<file path="src/rtl/muldiv_unit.sv">
// ---------------------------------------------------------------------------
// muldiv_unit
//   Iterative RV32M multiply/divide execute unit. Operands are captured at
//   start. The unit then runs a fixed DATA_WIDTH-step sequence: shift-add
//   multiply or restoring divide, on operand magnitudes. It applies the
//   result sign at the end. It presents the result for one cycle together
//   with the destination register and the register-file write enable.
//   Only one operation can be in flight. Upstream stalls while busy is high.
//
// Ports
//   clk     in   rising-edge clock
//   rst_n   in   asynchronous active-low reset
//   start   in   operation request, sampled only while idle
//   funct3  in   000 MUL, 001 MULH, 010 MULHSU, 011 MULHU,
//                100 DIV, 101 DIVU, 110 REM,    111 REMU
//   op1     in   rs1 value
//   op2     in   rs2 value
//   rd_in   in   destination register index
//   flush   in   abort the in-flight operation without writeback
//   busy    out  high from acceptance through the result cycle
//   done    out  one-cycle result-valid pulse
//   result  out  result, valid while done
//   rd_out  out  destination register, valid while done
//   wr_en   out  done && rd_out != 0
// ---------------------------------------------------------------------------
module muldiv_unit #(
  parameter int DATA_WIDTH     = 32,
  parameter int REG_DATA_WIDTH = 5
) (
  input  logic                      clk,
  input  logic                      rst_n,
  input  logic                      start,
  input  logic [2:0]                funct3,
  input  logic [DATA_WIDTH-1:0]     op1,
  input  logic [DATA_WIDTH-1:0]     op2,
  input  logic [REG_DATA_WIDTH-1:0] rd_in,
  input  logic                      flush,
  output logic                      busy,
  output logic                      done,
  output logic [DATA_WIDTH-1:0]     result,
  output logic [REG_DATA_WIDTH-1:0] rd_out,
  output logic                      wr_en
);

  localparam int CW = $clog2(DATA_WIDTH);

  typedef enum logic [1:0] {
    IDLE = 2'd0,
    BUSY = 2'd1,
    DONE = 2'd2
  } state_t;

  state_t state, state_next;

  logic [CW-1:0]             count;
  logic [2:0]                op_q;
  logic [REG_DATA_WIDTH-1:0] rd_q;
  logic                      negate_q;
  logic                      div_zero_q;
  // Multiply: acc_hi = running upper product, acc_lo = multiplier bits
  // shifting out as product bits shift in. Divide: acc_hi = partial
  // remainder, acc_lo = dividend bits shifting out as quotient bits shift in.
  logic [DATA_WIDTH-1:0]     acc_hi;
  logic [DATA_WIDTH-1:0]     acc_lo;
  logic [DATA_WIDTH-1:0]     operand_b;

  // Operand decode at acceptance.
  logic                  is_div;
  logic                  op1_signed, op2_signed;
  logic                  op1_neg, op2_neg;
  logic [DATA_WIDTH-1:0] mag1, mag2;
  logic                  negate_start;

  always_comb begin
    is_div       = funct3[2];
    op1_signed   = is_div ? ~funct3[0] : (funct3 != 3'b011);
    op2_signed   = is_div ? ~funct3[0] : ~funct3[1];
    op1_neg      = op1_signed & op1[DATA_WIDTH-1];
    op2_neg      = op2_signed & op2[DATA_WIDTH-1];
    mag1         = op1_neg ? -op1 : op1;
    mag2         = op2_neg ? -op2 : op2;
    // The remainder takes the dividend's sign. Everything else takes the xor of both signs.
    negate_start = (is_div && funct3[1]) ? op1_neg : (op1_neg ^ op2_neg);
  end

  // One iteration of each algorithm. Both are evaluated every cycle, and
  // the latched operation picks which one is committed.
  logic [DATA_WIDTH:0]   mul_sum;
  logic [DATA_WIDTH:0]   div_shift;
  logic [DATA_WIDTH:0]   div_diff;
  logic [DATA_WIDTH-1:0] hi_step, lo_step;

  always_comb begin
    mul_sum   = {1'b0, acc_hi} + (acc_lo[0] ? {1'b0, operand_b} : '0);
    div_shift = {acc_hi, acc_lo[DATA_WIDTH-1]};
    div_diff  = div_shift - {1'b0, operand_b};
    if (op_q[2]) begin
      // A set top bit means the trial subtraction borrowed, so restore.
      if (div_diff[DATA_WIDTH]) begin
        hi_step = div_shift[DATA_WIDTH-1:0];
        lo_step = {acc_lo[DATA_WIDTH-2:0], 1'b0};
      end else begin
        hi_step = div_diff[DATA_WIDTH-1:0];
        lo_step = {acc_lo[DATA_WIDTH-2:0], 1'b1};
      end
    end else begin
      hi_step = mul_sum[DATA_WIDTH:1];
      lo_step = {mul_sum[0], acc_lo[DATA_WIDTH-1:1]};
    end
  end

  // State register.
  always_ff @(posedge clk or negedge rst_n) begin
    if (!rst_n) state <= IDLE;
    else        state <= state_next;
  end

  // Next-state logic. Flush overrides every other transition.
  always_comb begin
    state_next = state;
    case (state)
      IDLE:    if (start) state_next = BUSY;
      BUSY:    if (count == CW'(DATA_WIDTH - 1)) state_next = DONE;
      DONE:    state_next = IDLE;
      default: state_next = IDLE;
    endcase
    if (flush) state_next = IDLE;
  end

  // Datapath registers: operands are captured on acceptance and then
  // advanced one step per BUSY cycle. Later input changes are ignored.
  always_ff @(posedge clk or negedge rst_n) begin
    if (!rst_n) begin
      count      <= '0;
      op_q       <= '0;
      rd_q       <= '0;
      negate_q   <= 1'b0;
      div_zero_q <= 1'b0;
      acc_hi     <= '0;
      acc_lo     <= '0;
      operand_b  <= '0;
    end else if (!flush) begin
      if (state == IDLE && start) begin
        count      <= '0;
        op_q       <= funct3;
        rd_q       <= rd_in;
        negate_q   <= negate_start;
        div_zero_q <= (op2 == '0);
        acc_hi     <= '0;
        acc_lo     <= is_div ? mag1 : mag2;
        operand_b  <= is_div ? mag2 : mag1;
      end else if (state == BUSY) begin
        count  <= count + 1'b1;
        acc_hi <= hi_step;
        acc_lo <= lo_step;
      end
    end
  end

  // Result formation. Division by zero is the one case that the sign fixup
  // does not produce: the quotient is forced to all ones. The remainder
  // naturally ends up equal to op1.
  logic [2*DATA_WIDTH-1:0] product;
  logic [DATA_WIDTH-1:0]   mul_res, quo_res, rem_res, final_res;

  always_comb begin
    product   = negate_q ? -{acc_hi, acc_lo} : {acc_hi, acc_lo};
    mul_res   = (op_q[1:0] == 2'b00) ? product[DATA_WIDTH-1:0]
                                     : product[2*DATA_WIDTH-1:DATA_WIDTH];
    quo_res   = div_zero_q ? '1 : (negate_q ? -acc_lo : acc_lo);
    rem_res   = negate_q ? -acc_hi : acc_hi;
    final_res = op_q[2] ? (op_q[1] ? rem_res : quo_res) : mul_res;
  end

  always_comb begin
    busy   = (state != IDLE);
    done   = (state == DONE);
    result = done ? final_res : '0;
    rd_out = done ? rd_q : '0;
    wr_en  = done && (rd_q != '0);
  end

endmodule

</file>
<file path="config.mk">
export PLATFORM = asap7
export DESIGN_NAME = muldiv_unit
export DESIGN_NICKNAME = d
export VERILOG_FILES = /design/src/rtl/muldiv_unit.sv
export SDC_FILE = /design/constraint.sdc
export NUM_CORES = 1
export LEC_CHECK = 0
export BUFFER_PORTS_ARGS = -buffer_cell BUFx2_ASAP7_75t_R
export CAP_MARGIN = 20
export CORE_MARGIN = 1
export CORE_UTILIZATION = 40
export CORNER = BC
export CTS_CLUSTER_SIZE = 28
export DETAILED_ROUTE_END_ITERATION = 12
export HOLD_SLACK_MARGIN = 3.0
export PLACE_DENSITY = 0.63
export SLEW_MARGIN = 30
export SYNTH_ARGS = -nofsm -noshare
export SYNTH_HDL_FRONTEND = slang
export SYNTH_SLANG_ARGS = --single-unit
export TNS_END_PERCENT = 50
</file>
<file path="constraint.sdc">
# times in ps, capacitances in fF
create_clock -name clk -period 900 [get_ports clk]
set_clock_uncertainty 20 [all_clocks]
set_input_delay 135 -clock clk [delete_from_list [all_inputs] [get_ports clk]]
set_output_delay 135 -clock clk [all_outputs]
set_load 2 [all_outputs]
</file>
; ---- Yosys cells after proc, flatten, opt, wreduce, memory -nomap -nowiden
; Cells that the tools add are included.
[word_totals]
register_bits = 113
latch_bits = 0
mem_bits_rw = 0
rom_bits = 0
in_bits = 76
out_inout_bits = 40
mem_count = 0
[op_classes]
n_addsub = 8
multipliers = 0
div = 0
magnitude_cmp = 0
n_eq_ne = 6
n_shift = 0
n_mux = 31
n_bitwise = 6
reduce_logical = 12
[op_table]
columns = cell, count
row1 = $mux 32, 19
row2 = $neg 32->32, 4
row3 = $mux 64, 1
row4 = $neg 64->64, 1
row5 = $add 32x32->33, 1
row6 = $sub 33x32->33, 1
row7 = $logic_not 32->1, 1
row8 = $mux 5, 3
row9 = $mux 2, 3
row10 = $ne 3x3->1 const B, 2
row11 = $reduce_and 2->1, 3
row12 = $add 5x1->5 const B, 1
row13 = $eq 5x5->1 const B, 1
row14 = $reduce_bool 5->1, 1
row15 = $logic_not 2->1, 2
row16 = $mux 1, 4
row17 = $pmux 2 s2, 1
row18 = $reduce_bool 2->1, 2
row19 = $logic_and 1x1->1, 3
row20 = $ne 3x2->1 const B, 1
row21 = $not 1->1, 3
row22 = $and 1x1->1, 2
row23 = $eq 2x1->1 const B, 1
row24 = $eq 2x2->1 const B, 1
row25 = $xor 1x1->1, 1

; ---- Depth between registers and ports, before layout
; Gate-level depths: netlist of run 1.
[depth]
word_depth = 6
mapped_depth = 17

; ---- Worst setup path after synthesis of run 1
; OpenSTA, ideal clock, no wires.
[synth_timing]
path_kind = register to output
from = register acc_lo[0]
to = output result[9]
t_arrival_ps = 337.2
required_time_ps = 745.0
setup_slack_ps = 407.8
path_stages_with_launch = 14
path_buffers = 3
cell_sequence = DFFASRHQNx1 > BUFx2 > AND5x1 > AND5x1 > AND4x1 > OA21x2 > BUFx2 > AND2x2 > BUFx2 > AND2x2 > XNOR2x2 > OA211x2 > INVx1 > OA211x2
[synth_via]
elab_chain_len = 6
[synth_rtl]
columns = item, line_no
row1 = from (decl), 64  ; logic [DATA_WIDTH-1:0] acc_lo;
row2 = from (signal assigned), 150  ; acc_lo <= is_div ? mag1 : mag2;
row3 = from (signal assigned), 155  ; acc_lo <= lo_step;
row4 = $neg 32->32, 170  ; quo_res = div_zero_q ? '1 : (negate_q ? -acc_lo : acc_lo);
row5 = $mux 32 (2 in a row), 170
row6 = $mux 32, 172  ; final_res = op_q[2] ? (op_q[1] ? rem_res : quo_res) : mul_res;
row7 = $mux 32 *, 172
row8 = $mux 32 *, 178  ; result = done ? final_res : '0;
row9 = to (decl), 40  ; output logic [DATA_WIDTH-1:0] result,
; Mark *: on every way between the ends. The rest lies on a longest branch, timed or not.

; ---- Worst setup path after layout of run 1
[layout_timing]
from = register acc_lo[0]
to = output result[20]
; The elaborated chain is that of the path after synthesis.

==> results of run 1 <==
[worst paths after layout]
| check | cells after the start | endpoint | start | slack [ps] |
|---|---|---|---|---|
| min in group asynchronous | 2 | acc_hi[25]$_DFFE_PN0P_ | rst_n | 69 |
| hold reg to reg | 1 | div_zero_q$_DFFE_PN0P_ | div_zero_q$_DFFE_PN0P_ | 24 |
| setup reg to reg | 14 | acc_hi[29]$_DFFE_PN0P_ | acc_lo[0]$_DFFE_PN0P_ | 364 |
| max in group asynchronous | 3 | div_zero_q$_DFFE_PN0P_ | rst_n | 704 |
| hold / removal | 1 | div_zero_q$_DFFE_PN0P_ | div_zero_q$_DFFE_PN0P_ | 24 |
| setup / recovery | 11 | result[20] | acc_lo[0]$_DFFE_PN0P_ | 267 |
[cells by family (layout without fill, tap and decap cells)]
logic type | count (synthesis) | after routing | share of synthesized area
AO/OA/AOI/OAI | 667 | 667 | 0.300
XOR/XNOR | 290 | 290 | 0.189
adder cells (fa/ha/maj) | 39 | 39 | 0.0214
buffers and inverters | 289 | 280 | 0.0719
flip-flops | 113 | 113 | 0.174
other | 1 | 113 | 0.000178
AND/OR/NAND/NOR | 663 | 663 | 0.243
[power by group through the flow]
stage               combinational, mW  sequential, mW  clock [mW]
finish                           1.72           0.430       0.319
global route                     1.77           0.436       0.329
CTS                              1.70           0.426       0.321
detailed placement               1.69           0.429           0
global placement                 1.69           0.428           0
floorplan                        1.63           0.295           0
[per-layer routing]
metal / up-vias / routed length, microns / track usage / part of all wire
M1: 7324 / - / - / -
M2: 11400 / 2660 / 0.273 / 0.37
M3: 1575 / 3390 / 0.227 / 0.48
M4: 119 / 906 / 0.0387 / 0.13
M5: 0 / 146 / 0.0218 / 0.021
M6: 0 / 0 / 0 / 0
M7: - / 0 / 0 / 0
[cell usage in the layout (no fill, tap or decap), drive strengths merged, types with 31 or more instances in the layout]
| cell | Yosys | routed |
|---|---|---|
| AND2 | 176 | 176 |
| AND3 | 74 | 74 |
| AND4 | 31 | 31 |
| AO21 | 209 | 209 |
| AO221 | 36 | 36 |
| AO32 | 37 | 37 |
| BUF | 171 | 156 |
| DFFASRHQN | 113 | 113 |
| INV | 118 | 124 |
| MAJ | 37 | 37 |
| NAND2 | 141 | 141 |
| NOR2 | 97 | 97 |
| OA21 | 135 | 135 |
| OA211 | 123 | 123 |
| OAI21 | 35 | 35 |
| OR2 | 47 | 47 |
| OR3 | 61 | 61 |
| TIEHI | 1 | 113 |
| XNOR2 | 229 | 229 |
| XOR2 | 61 | 61 |
[sequential cells by signal, indices dropped and copies added (netlist names)]
register,cells
acc_hi,32
acc_lo,32
count,5
div_zero_q,1
negate_q,1
op_q,3
operand_b,32
rd_q,5
state,2
[critical path, stage by stage, from the launching register on]
cell         delay, ps
DFFASRHQNx1         85
AND5x1              48
AND5x1              41
AND4x1              41
OA21x2              32
AND2x2              42
AND2x2              25
XNOR2x2             24
OA211x2             22
AO21x1              17
AND2x2              16
BUFx2               17
[final cells by class]
class,count,area (sq um)
sequential,113,42.8
timing repair buffer,131,11.0
tie,113,4.94
multi-input combinational,1659,185
clock buffer,25,6.68
tap,182,5.31
clock inverter,6,0.525
fill,3041,346
inverter,118,5.21
==> impl_metrics.py, run 1 <==
metrics = {
    "route": {
        "vias_per_cell": 8.69,
        "ant_nets": 0,
        "routed-via-count": 20400,
        "first_pass_iters": 4,
        "drc": 0,
        "initialDrtViolationCount": 559,
        "wl_per_cell_microns": 3.02,
        "wl_mm": 7.10,
    },
    "logic_synthesis": {
        "synth_top_cell_by_area": "DFFASRHQNx1",
        "avgSynthCellArea_sq_um": 0.119,
        "mappedNetlistArea_sq_um": 246,
        "async_reset_ff_frac": 1.00,
        "synth_area_leaders": "DFFASRHQNx1, XNOR2x2, AO21x1, AND2x2, OA211x2",
        "ys.flop_type": "DFFASRHQNx1",
        "synth_top_area_share": 0.174,
        "synth_seq_cells": 113,
        "yosysMostFrequentCell": "XNOR2x2",
        "synth_commonest_cells": "XNOR2x2, AO21x1, AND2x2, BUFx2, NAND2x1",
        "synthDistinctLibCells": 47,
        "seq_area_frac_synth": 0.174,
        "synth-warning-count": 1,
        "syn-instance-count": 2062,
    },
    "worst_setup_path": {
        "path_max_fanout": 21,
        "end_kind": "output pin",
        "required_ps": 745,
        "worstSetupPathType": "reg2out",
        "startpoint_type": "flip-flop",
        "critPathArrivalTime_ps": 478,
    },
    "finish": {
        "design_area_sq_um": 262,
        "final_nets": 2231,
        "final_util": 0.431,
        "area_delta_synth_final_pct": 6.48,
        "antenna_cells": 0,
        "drive_above_1_share": 0.468,
        "instances_no_fill": 2347,
    },
    "global_route": {
        "grt_overflow": 0,
        "grt_pass1_vias": 17700,
        "grt_start_max_net_pins": 114,
        "grt.total_usage": 0.115,
        "grt_pass1_wl_mm": 10.4,
    },
    "flow_run": {
        "drv_cap": 0,
    },
    "die": {
        "initial_core_util": 0.405,
        "die-width_microns": 26.8,
        "placementRows": 91,
        "core-area_sq_um": 608,
        "dieArea_sq_um": 718,
        "pin_count": 116,
        "die_h_microns": 26.8,
    },
    "sta": {
        "setup_viol": 0,
        "setup_ws_ps": 267,
        "fmax_ghz": 1.58,
        "rsz0062_at_grt": "no",
        "slew_headroom": 0.368,
        "final_hold_viol_count": 0,
        "drv_slew": 0,
        "tns_ps": 0,
        "holdWs_ps": 24.3,
        "worst_slew_pin_slew_ps": 202,
        "finalCritPeriodShare": 0.704,
        "fin_crit_ps": 633,
    },
    "power_and_ir_drop": {
        "p_seq_frac": 0.174,
        "power.density_mw_per_mm2": 9440,
        "power.total_mw": 2.47,
        "combPwrFrac": 0.697,
        "leakagePower_nw": 177,
        "peakVddDrop_uv": 2750,
        "p_int_mw": 1.44,
        "p_sw_frac": 0.418,
        "power.switching_mw": 1.03,
        "p_clk_frac": 0.129,
    },
    "placed_design": {
        "dpl.cell_count": 2312,
        "gp_congestion": 0.629,
        "dpl-instance-area_sq_um": 254,
        "io_buffers": 115,
        "hpwlAfterDp_mm": 5.33,
        "pre_cts_slack_ps": 335,
    },
    "clock_network": {
        "clk_latency_ps": 64,
        "root_buffer": "BUFx8",
        "htree_levels": 4,
        "post-cts-setup-buffer-count": 0,
        "postCtsHoldBufs": 0,
        "cts_buffers": 17,
        "clkTransAtPathRegs_ps": 10,
        "cts.sinks": 113,
        "post_cts_resized": 0,
        "tritoncts": "done",
        "cts_buffer_depth": 2,
    },
    "worst_hold_path": {
        "hp-class": "reg2reg",
    },
    "outcome": {
        "status": "finished clean",
    },
}
(Power assumes the default switching activity.)
==> inputs of run 2 (changes only) <==
--- a/config.mk
+++ b/config.mk
@@ -13,7 +13,7 @@
 export CTS_CLUSTER_SIZE = 28
 export DETAILED_ROUTE_END_ITERATION = 12
 export HOLD_SLACK_MARGIN = 3.0
-export PLACE_DENSITY = 0.63
+export PLACE_DENSITY = 0.65
 export SLEW_MARGIN = 30
 export SYNTH_ARGS = -nofsm -noshare
 export SYNTH_HDL_FRONTEND = slang
==> constraint.sdc (replaced) <==
# times in ps, capacitances in fF
create_clock -name clk -period 570 [get_ports clk]
set_clock_uncertainty 20 [all_clocks]
set_input_delay 85.5 -clock clk [delete_from_list [all_inputs] [get_ports clk]]
set_output_delay 85.5 -clock clk [all_outputs]
set_load 2 [all_outputs]
==> run 2 against run 1 <==
Compared with the run above:
- clock power increased by 60%
- flip-flop and latch count did not move
- non-clock buffer count rose by 15
- power rose by 58%
- critical path type unchanged
==> impl_metrics.py, run 2 (same netlist as run 1, synthesis figures left out) <==
metrics = {
    "die": {
        "placementRows": 91,
        "initial_core_util": 0.405,
        "core-area_sq_um": 608,
        "die_h_microns": 26.8,
        "die-width_microns": 26.8,
        "pin_count": 116,
        "dieArea_sq_um": 718,
    },
    "sta": {
        "fin_crit_ps": 556,
        "tns_ps": 0,
        "worst_slew_pin_slew_ps": 207,
        "finalCritPeriodShare": 0.975,
        "rsz0062_at_grt": "no",
        "drv_slew": 0,
        "fmax_ghz": 1.80,
        "slew_headroom": 0.352,
        "final_hold_viol_count": 0,
        "setup_viol": 0,
    },
    "route": {
        "routed-via-count": 20400,
        "drc": 0,
        "wl_mm": 7.00,
        "wl_per_cell_microns": 2.96,
        "ant_nets": 0,
        "first_pass_iters": 6,
        "vias_per_cell": 8.65,
        "initialDrtViolationCount": 538,
    },
    "clock_network": {
        "htree_levels": 4,
        "tritoncts": "done",
        "cts.sinks": 113,
        "cts_buffer_depth": 2,
        "postCtsHoldBufs": 0,
        "clkTransAtPathRegs_ps": 10,
        "post_cts_resized": 0,
        "post-cts-setup-buffer-count": 0,
        "root_buffer": "BUFx8",
        "clk_latency_ps": 64,
        "cts_buffers": 17,
    },
    "worst_setup_path": {
        "r2r_cells": 12,
        "startpoint_type": "flip-flop",
        "required_ps": 465,
        "end_kind": "output pin",
        "worstSetupPathType": "reg2out",
        "critPathArrivalTime_ps": 450,
        "path_max_fanout": 21,
    },
    "placed_design": {
        "dpl.cell_count": 2331,
        "gp_congestion": 0.626,
        "io_buffers": 115,
        "hpwlAfterDp_mm": 5.33,
    },
    "power_and_ir_drop": {
        "power.density_mw_per_mm2": 14900,
        "peakVddDrop_uv": 4680,
        "leakagePower_nw": 177,
    },
    "finish": {
        "drive_above_1_share": 0.471,
        "layout_common_cells": "XNOR2x2, AO21x1, AND2x2",
        "multi_input_area_sq_um": 185,
        "area_delta_synth_final_pct": 6.71,
        "final_nets": 2246,
        "seqCellArea_sq_um": 42.8,
        "antenna_cells": 0,
        "instances_no_fill": 2361,
        "layout_commonest_cell": "XNOR2x2",
        "largestRegisters": "acc_hi (32), acc_lo (32), operand_b (32)",
        "fillers": 3061,
    },
    "global_route": {
        "grt.busiest_layer": "M2",
        "m2_usage": 0.268,
        "grt_pass1_wl_mm": 10.3,
        "grt_overflow": 0,
        "use_m3": 0.228,
        "m4_usage": 0.0321,
        "grt_pass1_vias": 17600,
        "grt_start_max_net_pins": 98,
        "grt.total_usage": 0.113,
    },
    "flow_run": {
        "drv_cap": 0,
    },
    "worst_hold_path": {
        "hold_depth": 2,
        "hp-class": "in2reg",
    },
    "outcome": {
        "status": "finished clean",
    },
}
==> run 2: cell types whose count changed in the layout (fill, tap and decap cells not counted) <==
cell / previous run / this run
BUFx3: 9 / 27
INVx4: 4 / 3
BUFx12: 3 / 4
BUFx12f: 1 / 0
BUFx16f: 19 / 16
BUFx2: 116 / 114
INVx3: 1 / 2
BUFx6f: 2 / 3
==> run 2: metal layers <==
metal / vias up / wire length [microns]
M7: - / 8
M6: 2 / 0
M5: 2 / 127
M4: 109 / 877
M3: 1491 / 3390
M2: 11500 / 2600
M1: 7352 / -
==> run 2: power by group <==
part	internal [mW]	total, mW	leakage (nW)	switching, mW
Clock	0.344	0.510	7.12	0.165
Sequential	0.391	0.630	12.8	0.239
Combinational	1.54	2.77	157	1.22
Total	2.28	3.91	177	1.63
==> run 2: cell type report <==
class | count | share of cell area
sequential | 113 | 0.163
multi-input combinational | 1659 | 0.706
tap | 182 | 0.0202
clock inverter | 6 | 0.00194
inverter | 118 | 0.0198
tie | 113 | 0.0188
timing repair buffer | 146 | 0.0439
clock buffer | 24 | 0.0258
==> run 2: worst max-delay path, stage by stage, from the launching register on <==
cell and delay [ps]:
DFFASRHQNx1 61, AND5x1 42, AND5x1 42, AND4x1 42, OA21x2 32, AND2x2 43
AND2x2 25, XNOR2x2 24, OA211x2 22, AO21x1 17, AND2x2 16, BUFx2 16
==> run 2: final timing paths <==
path	start	slack [ps]	to
max	acc_lo[1]$_DFFE_PN0P_	14	result[20]
min	rd_in[4]	15	rd_q[4]$_DFFE_PN0P_
min in group asynchronous	rst_n	15	acc_hi[25]$_DFFE_PN0P_
max reg2reg	acc_hi[11]$_DFFE_PN0P_	122	acc_hi[9]$_DFFE_PN0P_
min reg2reg	div_zero_q$_DFFE_PN0P_	25	div_zero_q$_DFFE_PN0P_
max in group asynchronous	rst_n	412	acc_lo[8]$_DFFE_PN0P_
==> run 2: stage by stage <==
stage               cell area [sq um]  hold slack [ps]  power [mW]  utilization  worst slack [ps]
detailed placement                255             24.2        3.36        0.420              85.0
global route                      263             13.7        4.00        0.432              8.45
finish                            263             15.1        3.91        0.432              14.4
CTS                               263             9.41        3.87        0.432              15.9
floorplan                         251             21.8        3.04            -               116
global placement                  255             23.5        3.34        0.419              87.6
==> inputs of run 3 (changes only) <==
--- a/config.mk
+++ b/config.mk
@@ -14,6 +14,7 @@
 export DETAILED_ROUTE_END_ITERATION = 12
 export HOLD_SLACK_MARGIN = 3.0
 export PLACE_DENSITY = 0.65
+export REMOVE_ABC_BUFFERS = 1
 export SLEW_MARGIN = 30
 export SYNTH_ARGS = -nofsm -noshare
 export SYNTH_HDL_FRONTEND = slang
==> constraint.sdc (replaced) <==
# times in ps, capacitances in fF
create_clock -name clk -period 570 [get_ports clk]
set_clock_uncertainty 20 [all_clocks]
set_input_delay 85.5 -clock clk [delete_from_list [all_inputs] [get_ports clk]]
set_output_delay 85.5 -clock clk [all_outputs]
set_load 1 [all_outputs]
==> run 3 against run 2 <==
Compared with the run above:
- first-iteration DRC count increased by 4.8%
- critical path depth unchanged
- setup slack got worse by 3.7 ps
- largest cell class unchanged
- power increased by 0.27%
- register-to-register slack improved by 5 ps
- maximum frequency decreased by 0.67%
- worst hold slack got worse by 7.2 ps
- sequential power increased by 1%
- die area unchanged
==> impl_metrics.py, run 3 (same netlist as run 1, synthesis figures left out) <==
metrics = {
    "die": {
        "pin_count": 116,
        "placementRows": 91,
        "initial_core_util": 0.405,
        "die_h_microns": 26.8,
        "die-width_microns": 26.8,
        "dieArea_sq_um": 718,
        "core-area_sq_um": 608,
    },
    "worst_setup_path": {
        "critPathArrivalTime_ps": 454,
        "required_ps": 465,
        "r2r-end": "acc_hi[10]$_DFFE_PN0P_",
        "path_max_fanout": 21,
        "startpoint_type": "flip-flop",
        "worstSetupPathType": "reg2out",
        "rrSetupSlack_ps": 127,
        "end_kind": "output pin",
        "r2r_cells": 12,
        "r2r-start": "acc_hi[4]$_DFFE_PN0P_",
    },
    "global_route": {
        "grt.total_usage": 0.114,
        "grt_pass1_wl_mm": 10.2,
        "grt_start_max_net_pins": 114,
        "grt_pass1_vias": 17900,
        "grt_overflow": 0,
    },
    "sta": {
        "worst_slew_pin_slew_ps": 196,
        "final_hold_viol_count": 0,
        "rsz0062_at_grt": "no",
        "fin_crit_ps": 559,
        "finalCritPeriodShare": 0.981,
        "holdWs_ps": 7.83,
        "fmax_ghz": 1.79,
        "drv_slew": 0,
        "slew_headroom": 0.388,
        "setup_viol": 0,
    },
    "clock_network": {
        "root_buffer": "BUFx8",
        "cts.sinks": 113,
        "cts_buffer_depth": 2,
        "post_cts_resized": 0,
        "clkTransAtPathRegs_ps": 10,
        "cts_buffers": 17,
        "post-cts-setup-buffer-count": 0,
        "tritoncts": "done",
        "clk_latency_ps": 75,
        "htree_levels": 4,
        "postCtsHoldBufs": 0,
    },
    "finish": {
        "fillers": 3043,
        "multi_input_area_sq_um": 185,
        "antenna_cells": 0,
        "seqCellArea_sq_um": 42.8,
        "drive_above_1_share": 0.471,
        "area_delta_synth_final_pct": 6.77,
        "layout_common_cells": "XNOR2x2, AO21x1, AND2x2",
        "final_nets": 2242,
        "design_area_sq_um": 263,
        "layout_commonest_cell": "XNOR2x2",
        "largestRegisters": "acc_hi (32), acc_lo (32), operand_b (32)",
    },
    "worst_hold_path": {
        "hp-class": "in2reg",
        "hold_depth": 2,
        "min_to": "op_q[0]$_DFFE_PN0P_",
        "hold_start": "funct3[0]",
    },
    "placed_design": {
        "gp_congestion": 0.623,
        "hpwlAfterDp_mm": 5.26,
        "io_buffers": 115,
        "dpl-instance-area_sq_um": 254,
    },
    "flow_run": {
        "drv_cap": 0,
    },
    "route": {
        "first_pass_iters": 4,
        "wl_per_cell_microns": 2.98,
        "ant_nets": 0,
        "drc": 0,
        "initialDrtViolationCount": 564,
        "routed-via-count": 20700,
        "vias_per_cell": 8.76,
        "wl_mm": 7.04,
    },
    "power_and_ir_drop": {
        "power.density_mw_per_mm2": 14900,
        "leakagePower_nw": 177,
        "peakVddDrop_uv": 3930,
    },
    "outcome": {
        "status": "finished clean",
    },
}
==> run 3: per-stage QoR <==
step / utilization / power [mW] / setup TNS [ps] / setup WS (ps) / instances
after global routing: 0.432 / 4.01 / 0 / 4.27 / 2359
after CTS: 0.431 / 3.87 / 0 / 19.7 / 2356
final: 0.432 / 3.92 / 0 / 10.6 / 2359
after global placement: 0.419 / 3.34 / 0 / 93.5 / 2324
after detailed placement: 0.419 / 3.35 / 0 / 89.6 / 2324
after floorplan: - / 3.04 / -1078 / -70.0 / 2003
==> run 3: worst max path at each step <==
| stage | startpoint | to | slack (ps) | depth (start not counted) |
|---|---|---|---|---|
| 4_1_cts | acc_lo[1]$_DFFE_PN0P_ | result[20] | 20 | 11 |
| 2_1_floorplan | op_q[2]$_DFFE_PN0P_ | result[11] | -70 | 3 |
| 3_3_place_gp | acc_lo[1]$_DFFE_PN0P_ | result[20] | 94 | 11 |
| 3_5_place_dp | acc_lo[1]$_DFFE_PN0P_ | result[20] | 90 | 11 |
| 6_report | acc_lo[1]$_DFFE_PN0P_ | result[20] | 11 | 11 |
| 5_1_grt | acc_lo[1]$_DFFE_PN0P_ | result[20] | 4 | 11 |
==> run 3: area by class of cell <==
type,instances,share of cell area
multi-input combinational,1659,0.706
tie,113,0.0188
inverter,118,0.0198
timing repair buffer,142,0.0442
clock buffer,23,0.0247
sequential,113,0.163
clock inverter,9,0.00311
tap,182,0.0202
==> run 3: report_power, final <==
part / switching (mW) / total, mW / internal (mW) / leakage (nW)
Combinational: 1.22 / 2.77 / 1.55 / 157
Clock: 0.172 / 0.513 / 0.340 / 7.10
Sequential: 0.245 / 0.636 / 0.391 / 12.8
==> run 3: routing by layer <==
metal  wire length [microns]  GRT usage  up-vias
M2                      2470      0.254    11600
M7                         0          0        -
M5                       180     0.0238        4
M6                         2          0        0
M4                       825     0.0320      168
M1                         -          -     7346
M3                      3560      0.239     1546
==> run 3: critical path, stage by stage (launching register included) <==
cell and delay [ps]:
DFFASRHQNx1 60, AND5x1 41, AND5x1 40, AND4x1 42, OA21x2 33, AND2x2 44, AND2x2 25, XNOR2x2 24
OA211x2 22, AO21x1 16, AND2x2 14, BUFx2 14
